### config.mk
export PLATFORM = ihp-sg13g2
export DESIGN_NAME = alu_issue_ctrl
export DESIGN_NICKNAME = d
export VERILOG_FILES = /design/src/rtl/alu_issue_pkg.sv /design/src/rtl/alu_issue_ctrl_cond_eval.sv /design/src/rtl/alu_issue_ctrl.sv
export SDC_FILE = /design/constraint.sdc
export NUM_CORES = 1
export LEC_CHECK = 0
export ABC_AREA = 1
export BUFFER_PORTS_ARGS = -buffer_cell sg13g2_buf_1
export CAP_MARGIN = 30
export CORE_MARGIN = 20
export CORE_UTILIZATION = 60
export CTS_BUF_LIST = sg13g2_buf_4
export CTS_CLUSTER_SIZE = 7
export DETAILED_ROUTE_END_ITERATION = 7
export PLACE_DENSITY = 0.84
export SETUP_SLACK_MARGIN = 0.05
export SYNTH_ARGS = -nofsm -noshare
export SYNTH_HDL_FRONTEND = slang
export SYNTH_SLANG_ARGS = --single-unit
### constraint.sdc
create_clock -name clk -period 3.4 [get_ports clk]
set_clock_uncertainty 0.2 [all_clocks]
set_input_delay 0.68 -clock clk [delete_from_list [all_inputs] [get_ports clk]]
set_output_delay 0.68 -clock clk [all_outputs]
set_load 0.005 [all_outputs]
### src/rtl/alu_issue_pkg.sv
// Shared definitions for the ALU issue/write-back controller: opcodes, condition
// codes, FSM states, instruction field positions and flag bit indices.
package alu_issue_pkg;

   localparam logic [3:0] OP_ADD  = 4'h0;
   localparam logic [3:0] OP_SUB  = 4'h1;
   localparam logic [3:0] OP_RSB  = 4'h2;
   localparam logic [3:0] OP_AND  = 4'h3;
   localparam logic [3:0] OP_ORR  = 4'h4;
   localparam logic [3:0] OP_EOR  = 4'h5;
   localparam logic [3:0] OP_MOVN = 4'h6;
   localparam logic [3:0] OP_MOV  = 4'h7;
   localparam logic [3:0] OP_LSL  = 4'h8;
   localparam logic [3:0] OP_LSR  = 4'h9;
   localparam logic [3:0] OP_ASR  = 4'hA;
   localparam logic [3:0] OP_CMP  = 4'hB;
   localparam logic [3:0] OP_RSVD_LO = 4'hC;

   localparam logic [3:0] COND_EQ = 4'h0;
   localparam logic [3:0] COND_NE = 4'h1;
   localparam logic [3:0] COND_CS = 4'h2;
   localparam logic [3:0] COND_CC = 4'h3;
   localparam logic [3:0] COND_MI = 4'h4;
   localparam logic [3:0] COND_PL = 4'h5;
   localparam logic [3:0] COND_VS = 4'h6;
   localparam logic [3:0] COND_VC = 4'h7;
   localparam logic [3:0] COND_HI = 4'h8;
   localparam logic [3:0] COND_LS = 4'h9;
   localparam logic [3:0] COND_GE = 4'hA;
   localparam logic [3:0] COND_LT = 4'hB;
   localparam logic [3:0] COND_GT = 4'hC;
   localparam logic [3:0] COND_LE = 4'hD;
   localparam logic [3:0] COND_AL = 4'hE;
   localparam logic [3:0] COND_NV = 4'hF;

   typedef enum logic [1:0] {S_IDLE, S_READ, S_EXEC, S_WB} state_t;

   localparam int F_COND_LO = 28;
   localparam int F_OP_LO   = 24;
   localparam int F_S       = 23;
   localparam int F_RD_LO   = 20;
   localparam int F_RN_LO   = 17;
   localparam int F_RSVD    = 16;
   localparam int F_IV_LO   = 0;
   localparam int F_RM_LO   = 0;

   localparam int FLAG_N = 3;
   localparam int FLAG_Z = 2;
   localparam int FLAG_C = 1;
   localparam int FLAG_V = 0;

   function automatic logic is_illegal(input logic [3:0] op);
      return op >= OP_RSVD_LO;
   endfunction

endpackage

### src/rtl/alu_issue_ctrl_cond_eval.sv
// Combinational condition-code evaluator: cond + {N,Z,C,V} -> pass.
module cond_eval
   import alu_issue_pkg::*;
(
   input  logic [3:0] cond,
   input  logic [3:0] flags,
   output logic       pass
);

   logic n, z, c, v;
   assign n = flags[FLAG_N];
   assign z = flags[FLAG_Z];
   assign c = flags[FLAG_C];
   assign v = flags[FLAG_V];

   always_comb begin
      pass = 1'b0;
      case (cond)
         COND_EQ: pass = z;
         COND_NE: pass = !z;
         COND_CS: pass = c;
         COND_CC: pass = !c;
         COND_MI: pass = n;
         COND_PL: pass = !n;
         COND_VS: pass = v;
         COND_VC: pass = !v;
         COND_HI: pass = c && !z;
         COND_LS: pass = !c || z;
         COND_GE: pass = (n == v);
         COND_LT: pass = (n != v);
         COND_GT: pass = !z && (n == v);
         COND_LE: pass = z || (n != v);
         COND_AL: pass = 1'b1;
         default: pass = 1'b0;
      endcase
   end

endmodule

### src/rtl/alu_issue_ctrl.sv
// Issue/write-back controller for the combinational master ALU: one instruction
// in flight, fixed 4-cycle sequence. Macro ALU_ISSUE_COND_EXEC_EN enables conditional execution.
//
// state  | meaning
// IDLE   | instr_ready high, waiting for a handshake
// READ   | latch RF[Rn]/RF[Rm] operands and the condition result
// EXEC   | ALU settled; latch result and new flags
// WB     | done pulse; commit result/flags at the closing edge
module alu_issue_ctrl
   import alu_issue_pkg::*;
#(
   parameter int NREG = 8
) (
   input  logic                     clk,
   input  logic                     rst_n,
   input  logic                     instr_valid,
   input  logic [31:0]              instr,
   output logic                     instr_ready,
   output logic [31:0]              alu_reg1,
   output logic [31:0]              alu_reg2,
   output logic [15:0]              alu_iv,
   output logic [3:0]               alu_opcode,
   output logic [3:0]               alu_cond,
   output logic                     alu_s,
   output logic [3:0]               alu_flag,
   input  logic [31:0]              alu_result,
   input  logic [3:0]               alu_new_flag,
   output logic                     done,
   output logic                     skipped,
   output logic                     illegal,
   input  logic [$clog2(NREG)-1:0]  dbg_addr,
   output logic [31:0]              dbg_data,
   output logic [3:0]               flags
);

   state_t      state_q, state_d;
   logic [31:0] instr_q, op1_q, op2_q, res_q;
   logic [31:0] rf [NREG];
   logic [3:0]  nflag_q, flags_q;
   logic        cond_pass, cond_pass_q;
   logic        done_q, skipped_q, illegal_q;
   logic        ill, wr_rf, wr_flags;
   logic        rsvd_unused;

   logic [3:0]  cond_f, op_f;
   logic        s_f;
   logic [2:0]  rd_f, rn_f, rm_f;
   logic [15:0] iv_f;

   assign cond_f      = instr_q[F_COND_LO +: 4];
   assign op_f        = instr_q[F_OP_LO +: 4];
   assign s_f         = instr_q[F_S];
   assign rd_f        = instr_q[F_RD_LO +: 3];
   assign rn_f        = instr_q[F_RN_LO +: 3];
   assign rm_f        = instr_q[F_RM_LO +: 3];
   assign iv_f        = instr_q[F_IV_LO +: 16];
   assign rsvd_unused = instr_q[F_RSVD];

`ifdef ALU_ISSUE_COND_EXEC_EN
   cond_eval u_cond_eval (
      .cond  (cond_f),
      .flags (flags_q),
      .pass  (cond_pass)
   );
`else
   assign cond_pass = 1'b1;
`endif

   always_ff @(posedge clk or negedge rst_n) begin
      if (!rst_n) state_q <= S_IDLE;
      else        state_q <= state_d;
   end

   always_comb begin
      state_d = state_q;
      case (state_q)
         S_IDLE:  if (instr_valid) state_d = S_READ;
         S_READ:  state_d = S_EXEC;
         S_EXEC:  state_d = S_WB;
         S_WB:    state_d = S_IDLE;
         default: state_d = S_IDLE;
      endcase
   end

   // MOV/MOVN never touch flags; CMP updates them regardless of S
   assign ill      = is_illegal(op_f);
   assign wr_rf    = (state_q == S_WB) && !ill && cond_pass_q && (op_f != OP_CMP);
   assign wr_flags = (state_q == S_WB) && !ill && cond_pass_q &&
                     ((op_f == OP_CMP) || (s_f && (op_f != OP_MOVN) && (op_f != OP_MOV)));

   always_ff @(posedge clk or negedge rst_n) begin
      if (!rst_n) begin
         instr_q     <= '0;
         op1_q       <= '0;
         op2_q       <= '0;
         res_q       <= '0;
         nflag_q     <= '0;
         flags_q     <= '0;
         cond_pass_q <= 1'b0;
         done_q      <= 1'b0;
         skipped_q   <= 1'b0;
         illegal_q   <= 1'b0;
         for (int i = 0; i < NREG; i++) rf[i] <= '0;
      end else begin
         if (state_q == S_IDLE && instr_valid) instr_q <= instr;
         if (state_q == S_READ) begin
            op1_q       <= rf[rn_f];
            op2_q       <= rf[rm_f];
            cond_pass_q <= cond_pass;
         end
         if (state_q == S_EXEC) begin
            res_q   <= alu_result;
            nflag_q <= alu_new_flag;
         end
         done_q    <= (state_q == S_EXEC);
         skipped_q <= (state_q == S_EXEC) && !ill && !cond_pass_q;
         illegal_q <= (state_q == S_EXEC) && ill;
         if (wr_rf)    rf[rd_f] <= res_q;
         if (wr_flags) flags_q  <= nflag_q;
      end
   end

   assign instr_ready = (state_q == S_IDLE);
   assign alu_reg1    = op1_q;
   assign alu_reg2    = op2_q;
   assign alu_iv      = iv_f;
   assign alu_opcode  = op_f;
   assign alu_cond    = cond_f;
   assign alu_s       = s_f;
   assign alu_flag    = flags_q;
   assign flags       = flags_q;
   assign done        = done_q;
   assign skipped     = skipped_q;
   assign illegal     = illegal_q;
   assign dbg_data    = rf[dbg_addr];

endmodule

==> out/qor.yml, run 1 <==
status:
  status: "finished with violations"
  violations: "max-fanout violations"
clock_network:
  clock_latency_ps: 500
  cts_buffer_depth: 3
  cts_buffers: 85
  htree_levels: 4
  path_clk_slew_ps: 50
  cts_setup_buffers: 0
  cts_sinks: 397
  cts-hold-fix-buffers: 0
  tritoncts: "built"
  cts.repair.resized: 0
  cts_root_buf: "buf_4"
placed_design:
  finalWeightedCongestion: 0.565
  dp_cells: 3771
  portBuffers: 205
  place.detailed.hpwl_mm: 85.6
power:
  swShare_pct: 35.8
  p_leak_nw: 1780
  p_int_mw: 12.7
  seq_power_share_pct: 49.8
  power_frac_comb_pct: 38.5
  p_switching_mw: 7.08
  peakVddDrop_mv: 10.4
  clkPwrFrac_pct: 11.7
  power.density_nw_per_um2: 415
route:
  dr.pass1.iters: 5
  drt_iter0_markers: 1466
  postRouteAntennaNets: 0
  vias: 23800
  wl_mm: 107
  wl_per_cell_um: 27.3
  routed_via_density: 6.10
  drc_errors: 0
job:
  maxCapViolations: 0
setup_path:
  endpoint_kind: "primary output"
  ff2ff_path_depth: 12
  crit_chain: "buf_1 -> buf_1 -> buf_1 -> buf_1 -> buf_1 -> a21oi_1 -> o21ai_1 -> nand2_1 -> nor2_1 -> a21oi_1 -> buf_1"
  critPathMaxFanout: 8
  crit_required_ps: 2520
  cpPeakStageDelay_ps: 210
  crit_path_start_kind: "input port"
  cp_common_cell: "buf_1"
  crit_arrival_ps: 2060
  slowest_stage: "buf_1"
  crit_type: "in2out"
floorplanning:
  rows: 71
  ios: 207
  coreArea_um2: 72900
  initial_core_util_pct: 61.0
  die_x_um: 312
  die_h_um: 312
  tapcell.inserted: 0
  fp.dieArea_um2: 97500
layout:
  syn_to_final_growth_pct: 7.17
  fin_cells: 3910
  layout.nets: 3932
  drive_gt1_share_pct: 3.48
  antenna_cells: 0
  layout_common_cells: "nand2_1, buf_1, nand3_1"
  final_common_cell: "nand2_1"
  nFillCells: 3827
grt:
  grt_busiest_layer: "Metal3"
  grt_pass1_vias: 23700
  grtUsageTotal_pct: 14.0
  gr-total-overflow: 0
  grt_pass1_wl_mm: 162
  grtUsagemetal3_pct: 28.3
  grt_max_degree: 17
  metal2_usage_pct: 27.2
  antenna_found_initial: 0
  metal4_usage_pct: 0.305
sta:
  grt_setup_unrepaired: "no"
  hold_violations: 0
  min_period_ps: 2940
  fmax_mhz: 340
  drv_fanout: 1
  slew_headroom_pct: 66.5
  setup_tns_ps: 0
  setup_viol: 0
  final_min_period_over_clock_period_pct: 86.4
  slew_viol_final: 0
  worst_slew_pin_slew_ps: 841
yosys:
  synth_comb_area_leader: "simple AND/OR/NAND/NOR gates"
  avgSynthCellArea_um2: 13.0
  yosysSeqAreaShare_pct: 43.7
  yosys_warnings: 1
  ys.flop_type: "dfrbpq_1"
  synth-seq-cells: 397
  yosys.area_share.simple_pct: 37.3
  synth_mux_area_share_pct: 2.32
  syn_nets: 3498
  synthCells: 3424
  synth_cell_types: 21
  synthXorXnorAreaFrac_pct: 0
  synthesis.area_um2: 44500
  synth-compound-area-share_pct: 5.59
worst_hold_path:
  worstHoldPathType: "reg2reg"
  holdPathStages: 1
## worst max-delay path: cells and delay by family
kind,cells,cell delay (ps)
AND/OR/NAND/NOR,2,150
buffers and inverters,6,1050
AO/OA/AOI/OAI,3,160
## area by class of cell
cell class | count | area (um^2) | area share (%)
clock buffer | 97 | 1410 | 2.95
clock inverter | 42 | 298 | 0.624
inverter | 274 | 1500 | 3.14
multi-input combinational | 2426 | 20100 | 42.2
sequential | 397 | 19400 | 40.8
timing repair buffer | 674 | 4920 | 10.3
## power groups by stage
stage / combinational [mW] / sequential [mW] / clock, mW
detailed placement: 7.37 / 9.89 / 0
global route: 8.42 / 9.97 / 2.48
floorplan: 5.52 / 9.46 / 0
CTS: 7.42 / 9.82 / 2.28
global placement: 7.21 / 9.83 / 0
finish: 7.62 / 9.86 / 2.31
## per-layer routing
metal	vias up	wire length (um)
Metal3	894	59500
Metal1	12100	-
Metal4	20	4880
Metal2	10800	42200
Metal5	-	279
## cells in the mapped netlist, types with 11 or more instances
library cell  number  share of area [%]
buf_16            11                1.1
dfrbpq_1         397                 44
nand3_1          645                 13
inv_1            272                3.3
a21oi_1          171                3.5
buf_1            178                2.9
buf_8             19                1.0
buf_2             98                2.0
o21ai_1           65                1.3
nor2b_1           66                1.3
nor2_1           111                1.8
buf_4             21               0.69
nand2_1         1263                 21
mux2_1            57                2.3
a22oi_1           32               0.78
## sequential cells by signal, summed over array words and instances, names as in the netlist
signal       count
instr_q         31
state_q          2
alu_reg1        32
alu_flag         4
rf             256
res_q           32
skipped          1
nflag_q          4
cond_pass_q      1
done             1
illegal          1
alu_reg2        32
## worst paths after layout
| path | to | slack, ps | startpoint |
|---|---|---|---|
| min in group asynchronous | rf[29]$_DFFE_PN0P_ | 510 | rst_n |
| max in group asynchronous | rf[76]$_DFFE_PN0P_ | 1730 | rst_n |
| worst max register to register | alu_reg1[9]$_DFFE_PN0P_ | 1160 | instr_q[19]$_DFFE_PN0P_ |
| worst max-delay path | dbg_data[29] | 460 | dbg_addr[0] |
| worst min register to register | skipped$_DFF_PN0_ | 80 | cond_pass_q$_DFFE_PN0P_ |
| worst min-delay path | skipped$_DFF_PN0_ | 80 | cond_pass_q$_DFFE_PN0P_ |
## kinds of logic (layout without fill, tap and decap cells)
group	after synthesis	after routing
simple gates	2101	2101
buf+inv	601	1087
flops	397	397
compound gates	268	268
mux	57	57
## through the flow
stage | worst slack, ps | hold slack, ps | instance area [um^2] | utilization (%) | total power [mW]
floorplan | 1190 | 47.3 | 44500 | - | 15.0
global placement | 532 | 57.2 | 46000 | 63.1 | 17.0
detailed placement | 523 | 75.2 | 46000 | 63.1 | 17.3
CTS | 519 | 80.2 | 47700 | 65.4 | 19.5
global route | 352 | 97.1 | 47700 | 65.4 | 20.9
finish | 463 | 83.2 | 47700 | 65.4 | 19.8
No activity file was read; power rests on OpenSTA's default activity.
==> inputs of run 2 (changes only) <==
--- a/config.mk
+++ b/config.mk
@@ -13,6 +13,7 @@
 export CTS_BUF_LIST = sg13g2_buf_4
 export CTS_CLUSTER_SIZE = 7
 export DETAILED_ROUTE_END_ITERATION = 7
+export GPL_TIMING_DRIVEN = 0
 export PLACE_DENSITY = 0.84
 export SETUP_SLACK_MARGIN = 0.05
 export SYNTH_ARGS = -nofsm -noshare
==> out/qor.yml, run 2 (synthesis gave the netlist of run 1 again) <==
floorplanning:
  tapcell.inserted: 0  # unchanged
  fp.dieArea_um2: 97500  # unchanged
  die_x_um: 312  # unchanged
  initial_core_util_pct: 61.0  # unchanged
  coreArea_um2: 72900  # unchanged
  die_h_um: 312  # unchanged
  rows: 71  # unchanged
  ios: 207  # unchanged
sta:
  setup_viol: 0  # unchanged
  fin_ws_ps: 157  # was 463 ps
  fmax_mhz: 308  # was 340 MHz
  grt_setup_unrepaired: "no"  # unchanged
  worst_slew_pin_slew_ps: 778  # was 841 ps
  drv_fanout: 1  # unchanged
  slew_headroom_pct: 69.0  # was 66.5%
  slew_viol_final: 0  # unchanged
  final_min_period_over_clock_period_pct: 95.4  # was 86.4%
  holdWs_ps: 91.1  # was 83.2 ps
  setup_tns_ps: 0  # unchanged
  hold_violations: 0  # unchanged
  min_period_ps: 3240  # was 2940 ps
setup_path:
  r2r-end: "rf[192]$_DFFE_PN0P_"  # was alu_reg1[9]$_DFFE_PN0P_
  crit_path_start_kind: "input port"  # unchanged
  crit_required_ps: 2520  # about the same
  crit_type: "in2out"  # unchanged
  critPathMaxFanout: 8  # unchanged
  ff2ff_path_depth: 12  # unchanged
  crit_arrival_ps: 2360  # was 2060 ps
  r2r-start: "instr_q[27]$_DFFE_PN0P_"  # was instr_q[19]$_DFFE_PN0P_
  cp_common_cell: "buf_1"  # unchanged
  slowest_stage: "buf_1"  # unchanged
  endpoint_kind: "primary output"  # unchanged
  crit_chain: "buf_2 -> inv_1 -> buf_2 -> buf_1 -> buf_4 -> buf_1 -> buf_2 -> buf_1 -> nand2_1 -> a22oi_1 -> a21oi_1 -> buf_1"  # was buf_1 -> buf_1 -> buf_1 -> buf_1 -> buf_1 -> a21oi_1 -> o21ai_1 -> nand2_1 -> nor2_1 -> a21oi_1 -> buf_1
  cpPeakStageDelay_ps: 220  # was 210 ps
  ff2ff_setup_slack_ps: 900  # was 1160 ps
power:
  p_leak_nw: 1670  # was 1780 nW
  peakVddDrop_mv: 17.4  # was 10.4 mV
  power.density_nw_per_um2: 427  # was 415 nW/um^2
  finalPower_mw: 21.4  # was 19.8 mW
clock_network:
  cts_sinks: 397  # unchanged
  cts_root_buf: "buf_4"  # unchanged
  cts-hold-fix-buffers: 0  # unchanged
  cts.repair.resized: 0  # unchanged
  clock_latency_ps: 480  # was 500 ps
  cts_buffer_depth: 3  # unchanged
  tritoncts: "built"  # unchanged
  htree_levels: 4  # unchanged
  cts_setup_buffers: 0  # unchanged
  path_clk_slew_ps: 40  # was 50 ps
  cts_buffers: 84  # was 85
layout:
  syn_to_final_growth_pct: 12.6  # was 7.17%
  post-route-cell-area_um2: 50100  # was 47700 um^2
  fin_cells: 4108  # was 3910
  antenna_cells: 0  # unchanged
  largest_register_ffs: 256  # unchanged
  nFillCells: 3708  # was 3827
  top_register: "rf"  # unchanged
  layout_common_cells: "nand2_1, buf_1, nand3_1"  # unchanged
  layout.nets: 4133  # was 3932
  final_common_cell: "nand2_1"  # unchanged
  drive_gt1_share_pct: 6.40  # was 3.48%
  final_util_pct: 68.7  # was 65.4%
worst_hold_path:
  worstHoldPathType: "reg2reg"  # unchanged
  holdPathEnd: "alu_reg1[10]$_DFFE_PN0P_"  # was skipped$_DFF_PN0_
  holdCritStartpoint: "alu_reg1[10]$_DFFE_PN0P_"  # was cond_pass_q$_DFFE_PN0P_
  holdPathStages: 2  # was 1
route:
  postRouteAntennaNets: 0  # unchanged
  wl_metal2_mm: 50.8  # was 42.2 mm
  wl_mm: 136  # was 107 mm
  routed_via_density: 6.48  # was 6.10
  vias: 26600  # was 23800
  drt_iter0_markers: 2793  # was 1466
  metal3WireLength_mm: 65.9  # was 59.5 mm
  metal4_length_mm: 16.9  # was 4.88 mm
  wl_per_cell_um: 33.0  # was 27.3 um
  drc_errors: 0  # unchanged
  dr.pass1.iters: 5  # unchanged
grt:
  grtUsageTotal_pct: 17.7  # was 14.0%
  grt_max_degree: 17  # unchanged
  grt_pass1_wl_mm: 193  # was 162 mm
  gr-total-overflow: 0  # unchanged
  antenna_found_initial: 0  # unchanged
  grt_pass1_vias: 25200  # was 23700
placed_design:
  portBuffers: 203  # was 205
  place.detailed.hpwl_mm: 114  # was 85.6 mm
  dp_cells: 3973  # was 3771
  finalWeightedCongestion: 0.638  # was 0.565
  place_area_um2: 48500  # was 46000 um^2
  place_ws_ps: 243  # was 523 ps
status:
  status: "finished with violations"  # unchanged
  violations: "max-fanout violations"  # unchanged
job:
  maxCapViolations: 0  # unchanged
-- run 2: cell types whose count changed in the layout (fill, tap and decap cells not counted) --
cell / change
buf_2: +83
buf_1: +68
buf_4: +21
buf_8: +19
buf_16: +11
inv_4: -8
inv_1: +3
inv_2: +1
-- run 2: worst max-delay path by stage --
stage | from | slack (ps) | end | cells past startpoint
detailed placement | dbg_addr[2] | 240 | dbg_data[19] | 12
global placement | rst_n | -6930 | alu_reg2[8]$_DFFE_PN0P_ | 1
finish | dbg_addr[2] | 160 | dbg_data[19] | 12
global route | dbg_addr[2] | 90 | dbg_data[12] | 12
CTS | dbg_addr[2] | 240 | dbg_data[19] | 12
floorplan | dbg_addr[2] | 1190 | dbg_data[10] | 8
-- run 2: final cells by class --
class,instances,area [um^2],area share [%]
Buffer,327,3430,6.85
Multi-Input combinational cell,2426,20100,40.1
Clock inverter,38,234,0.467
Clock buffer,97,1410,2.81
Sequential cell,397,19400,38.8
Timing Repair Buffer,549,3980,7.95
Inverter,274,1500,2.98
-- run 2: critical path, delay by kind of cell --
family,cells,cell delay [ps]
buf+inv,9,1300
compound gates,2,280
simple gates,1,90
-- run 2: power by group --
| part | internal [mW] | switching [mW] |
|---|---|---|
| clock | 1.09 | 1.21 |
| sequential | 8.91 | 0.861 |
| combinational | 3.30 | 6.03 |
-- run 2: routing by layer --
metal | share of wire, % | up-vias | global-route usage [%]
Metal1 | - | 12500 | -
Metal2 | 37 | 12000 | 36.6
Metal3 | 49 | 1893 | 31.3
Metal4 | 13 | 168 | 3.09
Metal5 | 1.4 | - | 0.335
==> inputs of run 3 (changes only) <==
--- a/config.mk
+++ b/config.mk
@@ -14,7 +14,7 @@
 export CTS_CLUSTER_SIZE = 7
 export DETAILED_ROUTE_END_ITERATION = 7
 export GPL_TIMING_DRIVEN = 0
-export PLACE_DENSITY = 0.84
+export PLACE_DENSITY = 0.94
 export SETUP_SLACK_MARGIN = 0.05
 export SYNTH_ARGS = -nofsm -noshare
 export SYNTH_HDL_FRONTEND = slang
==> out/qor.yml, run 3 (synthesis gave the netlist of run 1 again) <==
status:
  status: "finished with violations"  # unchanged
  violations: "max-fanout violations"  # unchanged
floorplanning:
  die_h_um: 312  # unchanged
  rows: 71  # unchanged
  initial_core_util_pct: 61.0  # unchanged
  tapcell.inserted: 0  # unchanged
  ios: 207  # unchanged
  coreArea_um2: 72900  # unchanged
  fp.dieArea_um2: 97500  # unchanged
  die_x_um: 312  # unchanged
route:
  wl_per_cell_um: 34.0  # was 33.0 um
  postRouteAntennaNets: 0  # unchanged
  dr.pass1.iters: 5  # unchanged
  vias: 28000  # was 26600
  routed_via_density: 6.80  # was 6.48
  drc_errors: 0  # unchanged
  drt_iter0_markers: 3294  # was 2793
  wl_mm: 140  # was 136 mm
sta:
  drv_fanout: 1  # unchanged
  setup_viol: 0  # unchanged
  setup_tns_ps: 0  # unchanged
  slew_headroom_pct: 68.4  # was 69.0%
  min_period_ps: 3260  # was 3240 ps
  final_min_period_over_clock_period_pct: 95.7  # was 95.4%
  grt_setup_unrepaired: "no"  # unchanged
  hold_violations: 0  # unchanged
  slew_viol_final: 0  # unchanged
  fin_ws_ps: 145  # was 157 ps
  holdWs_ps: 93.2  # was 91.1 ps
  fmax_mhz: 307  # was 308 MHz
  worst_slew_pin_slew_ps: 793  # was 778 ps
setup_path:
  crit_arrival_ps: 2380  # was 2360 ps
  crit_type: "in2out"  # unchanged
  crit_required_ps: 2520  # about the same
  startpoint: "dbg_addr[2]"  # unchanged
  crit_path_start_kind: "input port"  # unchanged
  critPathMaxFanout: 8  # unchanged
  ff2ff_path_depth: 12  # unchanged
  r2r-start: "instr_q[27]$_DFFE_PN0P_"  # unchanged
  endpoint_kind: "primary output"  # unchanged
grt:
  gr-total-overflow: 0  # unchanged
  antenna_found_initial: 0  # unchanged
  grt_max_degree: 17  # unchanged
  grtUsageTotal_pct: 18.1  # was 17.7%
  grt_pass1_wl_mm: 199  # was 193 mm
  grt_pass1_vias: 26000  # was 25200
placed_design:
  finalWeightedCongestion: 0.597  # was 0.638
  place_ws_ps: 239  # was 243 ps
  place.detailed.hpwl_mm: 115  # was 114 mm
  portBuffers: 203  # unchanged
clock_network:
  cts_sinks: 397  # unchanged
  path_clk_slew_ps: 50  # was 40 ps
  cts_buffers: 84  # unchanged
  htree_levels: 4  # unchanged
  cts.repair.resized: 0  # unchanged
  cts_buffer_depth: 3  # unchanged
  clock_latency_ps: 480  # about the same
  cts-hold-fix-buffers: 0  # unchanged
  tritoncts: "built"  # unchanged
  cts_setup_buffers: 0  # unchanged
  cts_root_buf: "buf_4"  # unchanged
layout:
  layout.nets: 4135  # was 4133
  drive_gt1_share_pct: 6.42  # was 6.40%
  final_common_cell: "nand2_1"  # unchanged
  largest_register_ffs: 256  # unchanged
  layout_common_cells: "nand2_1, buf_1, nand3_1"  # unchanged
  syn_to_final_growth_pct: 12.7  # was 12.6%
  antenna_cells: 0  # unchanged
  top_register: "rf"  # unchanged
worst_hold_path:
  holdCritStartpoint: "alu_reg2[2]$_DFFE_PN0P_"  # was alu_reg1[10]$_DFFE_PN0P_
  worstHoldPathType: "reg2reg"  # unchanged
  holdPathStages: 2  # unchanged
job:
  maxCapViolations: 0  # unchanged
power:
  p_leak_nw: 1730  # was 1670 nW
  peakVddDrop_mv: 11.9  # was 17.4 mV
  finalPower_mw: 21.6  # was 21.4 mW
  power.density_nw_per_um2: 430  # was 427 nW/um^2
==> run 3: power breakdown <==
group | switching (mW) | internal, mW
combinational | 6.14 | 3.30
clock | 1.24 | 1.09
sequential | 0.886 | 8.91
==> run 3: path summary, 6_finish.rpt <==
path                       slack, ps                 endpoint
min in group asynchronous        590  alu_reg2[6]$_DFFE_PN0P_
setup reg to reg                 830      rf[194]$_DFFE_PN0P_
setup / recovery                 140             dbg_data[16]
hold / removal                    90  alu_reg2[2]$_DFFE_PN0P_
max in group asynchronous       1290      rf[148]$_DFFE_PN0P_
hold reg to reg                   90  alu_reg2[2]$_DFFE_PN0P_
==> run 3: worst max-delay path, stage by stage <==
cell	delay, ps
buf_2	80
inv_1	60
buf_2	110
buf_1	200
buf_4	170
buf_1	210
buf_2	150
buf_1	180
nand2_1	90
a22oi_1	100
a21oi_1	200
buf_1	130
==> run 3: layout make-up <==
| type | instances | area [um^2] |
|---|---|---|
| clock inverter | 39 | 252 |
| multi-input combinational | 2426 | 20100 |
| sequential | 397 | 19400 |
| inverter | 274 | 1500 |
| timing repair buffer | 551 | 4000 |
| buffer | 327 | 3430 |
| fill | 3408 | 22800 |
| clock buffer | 97 | 1410 |
==> run 3: per-layer routing <==
layer,routed length [um],part of all wire [%],GRT usage [%]
Metal5,2950,2.1,0.601
Metal4,23500,17,5.24
Metal3,62500,45,29.5
Metal2,50900,36,38.5
==> run 3: stage by stage <==
step / cell area, um^2 / utilization, % / instances
after floorplan: 44500 / - / 3424
after global placement: 46000 / 63.0 / 3627
after detailed placement: 48500 / 66.5 / 3974
after CTS: 50100 / 68.8 / 4110
after global routing: 50100 / 68.8 / 4111
final: 50100 / 68.8 / 4111
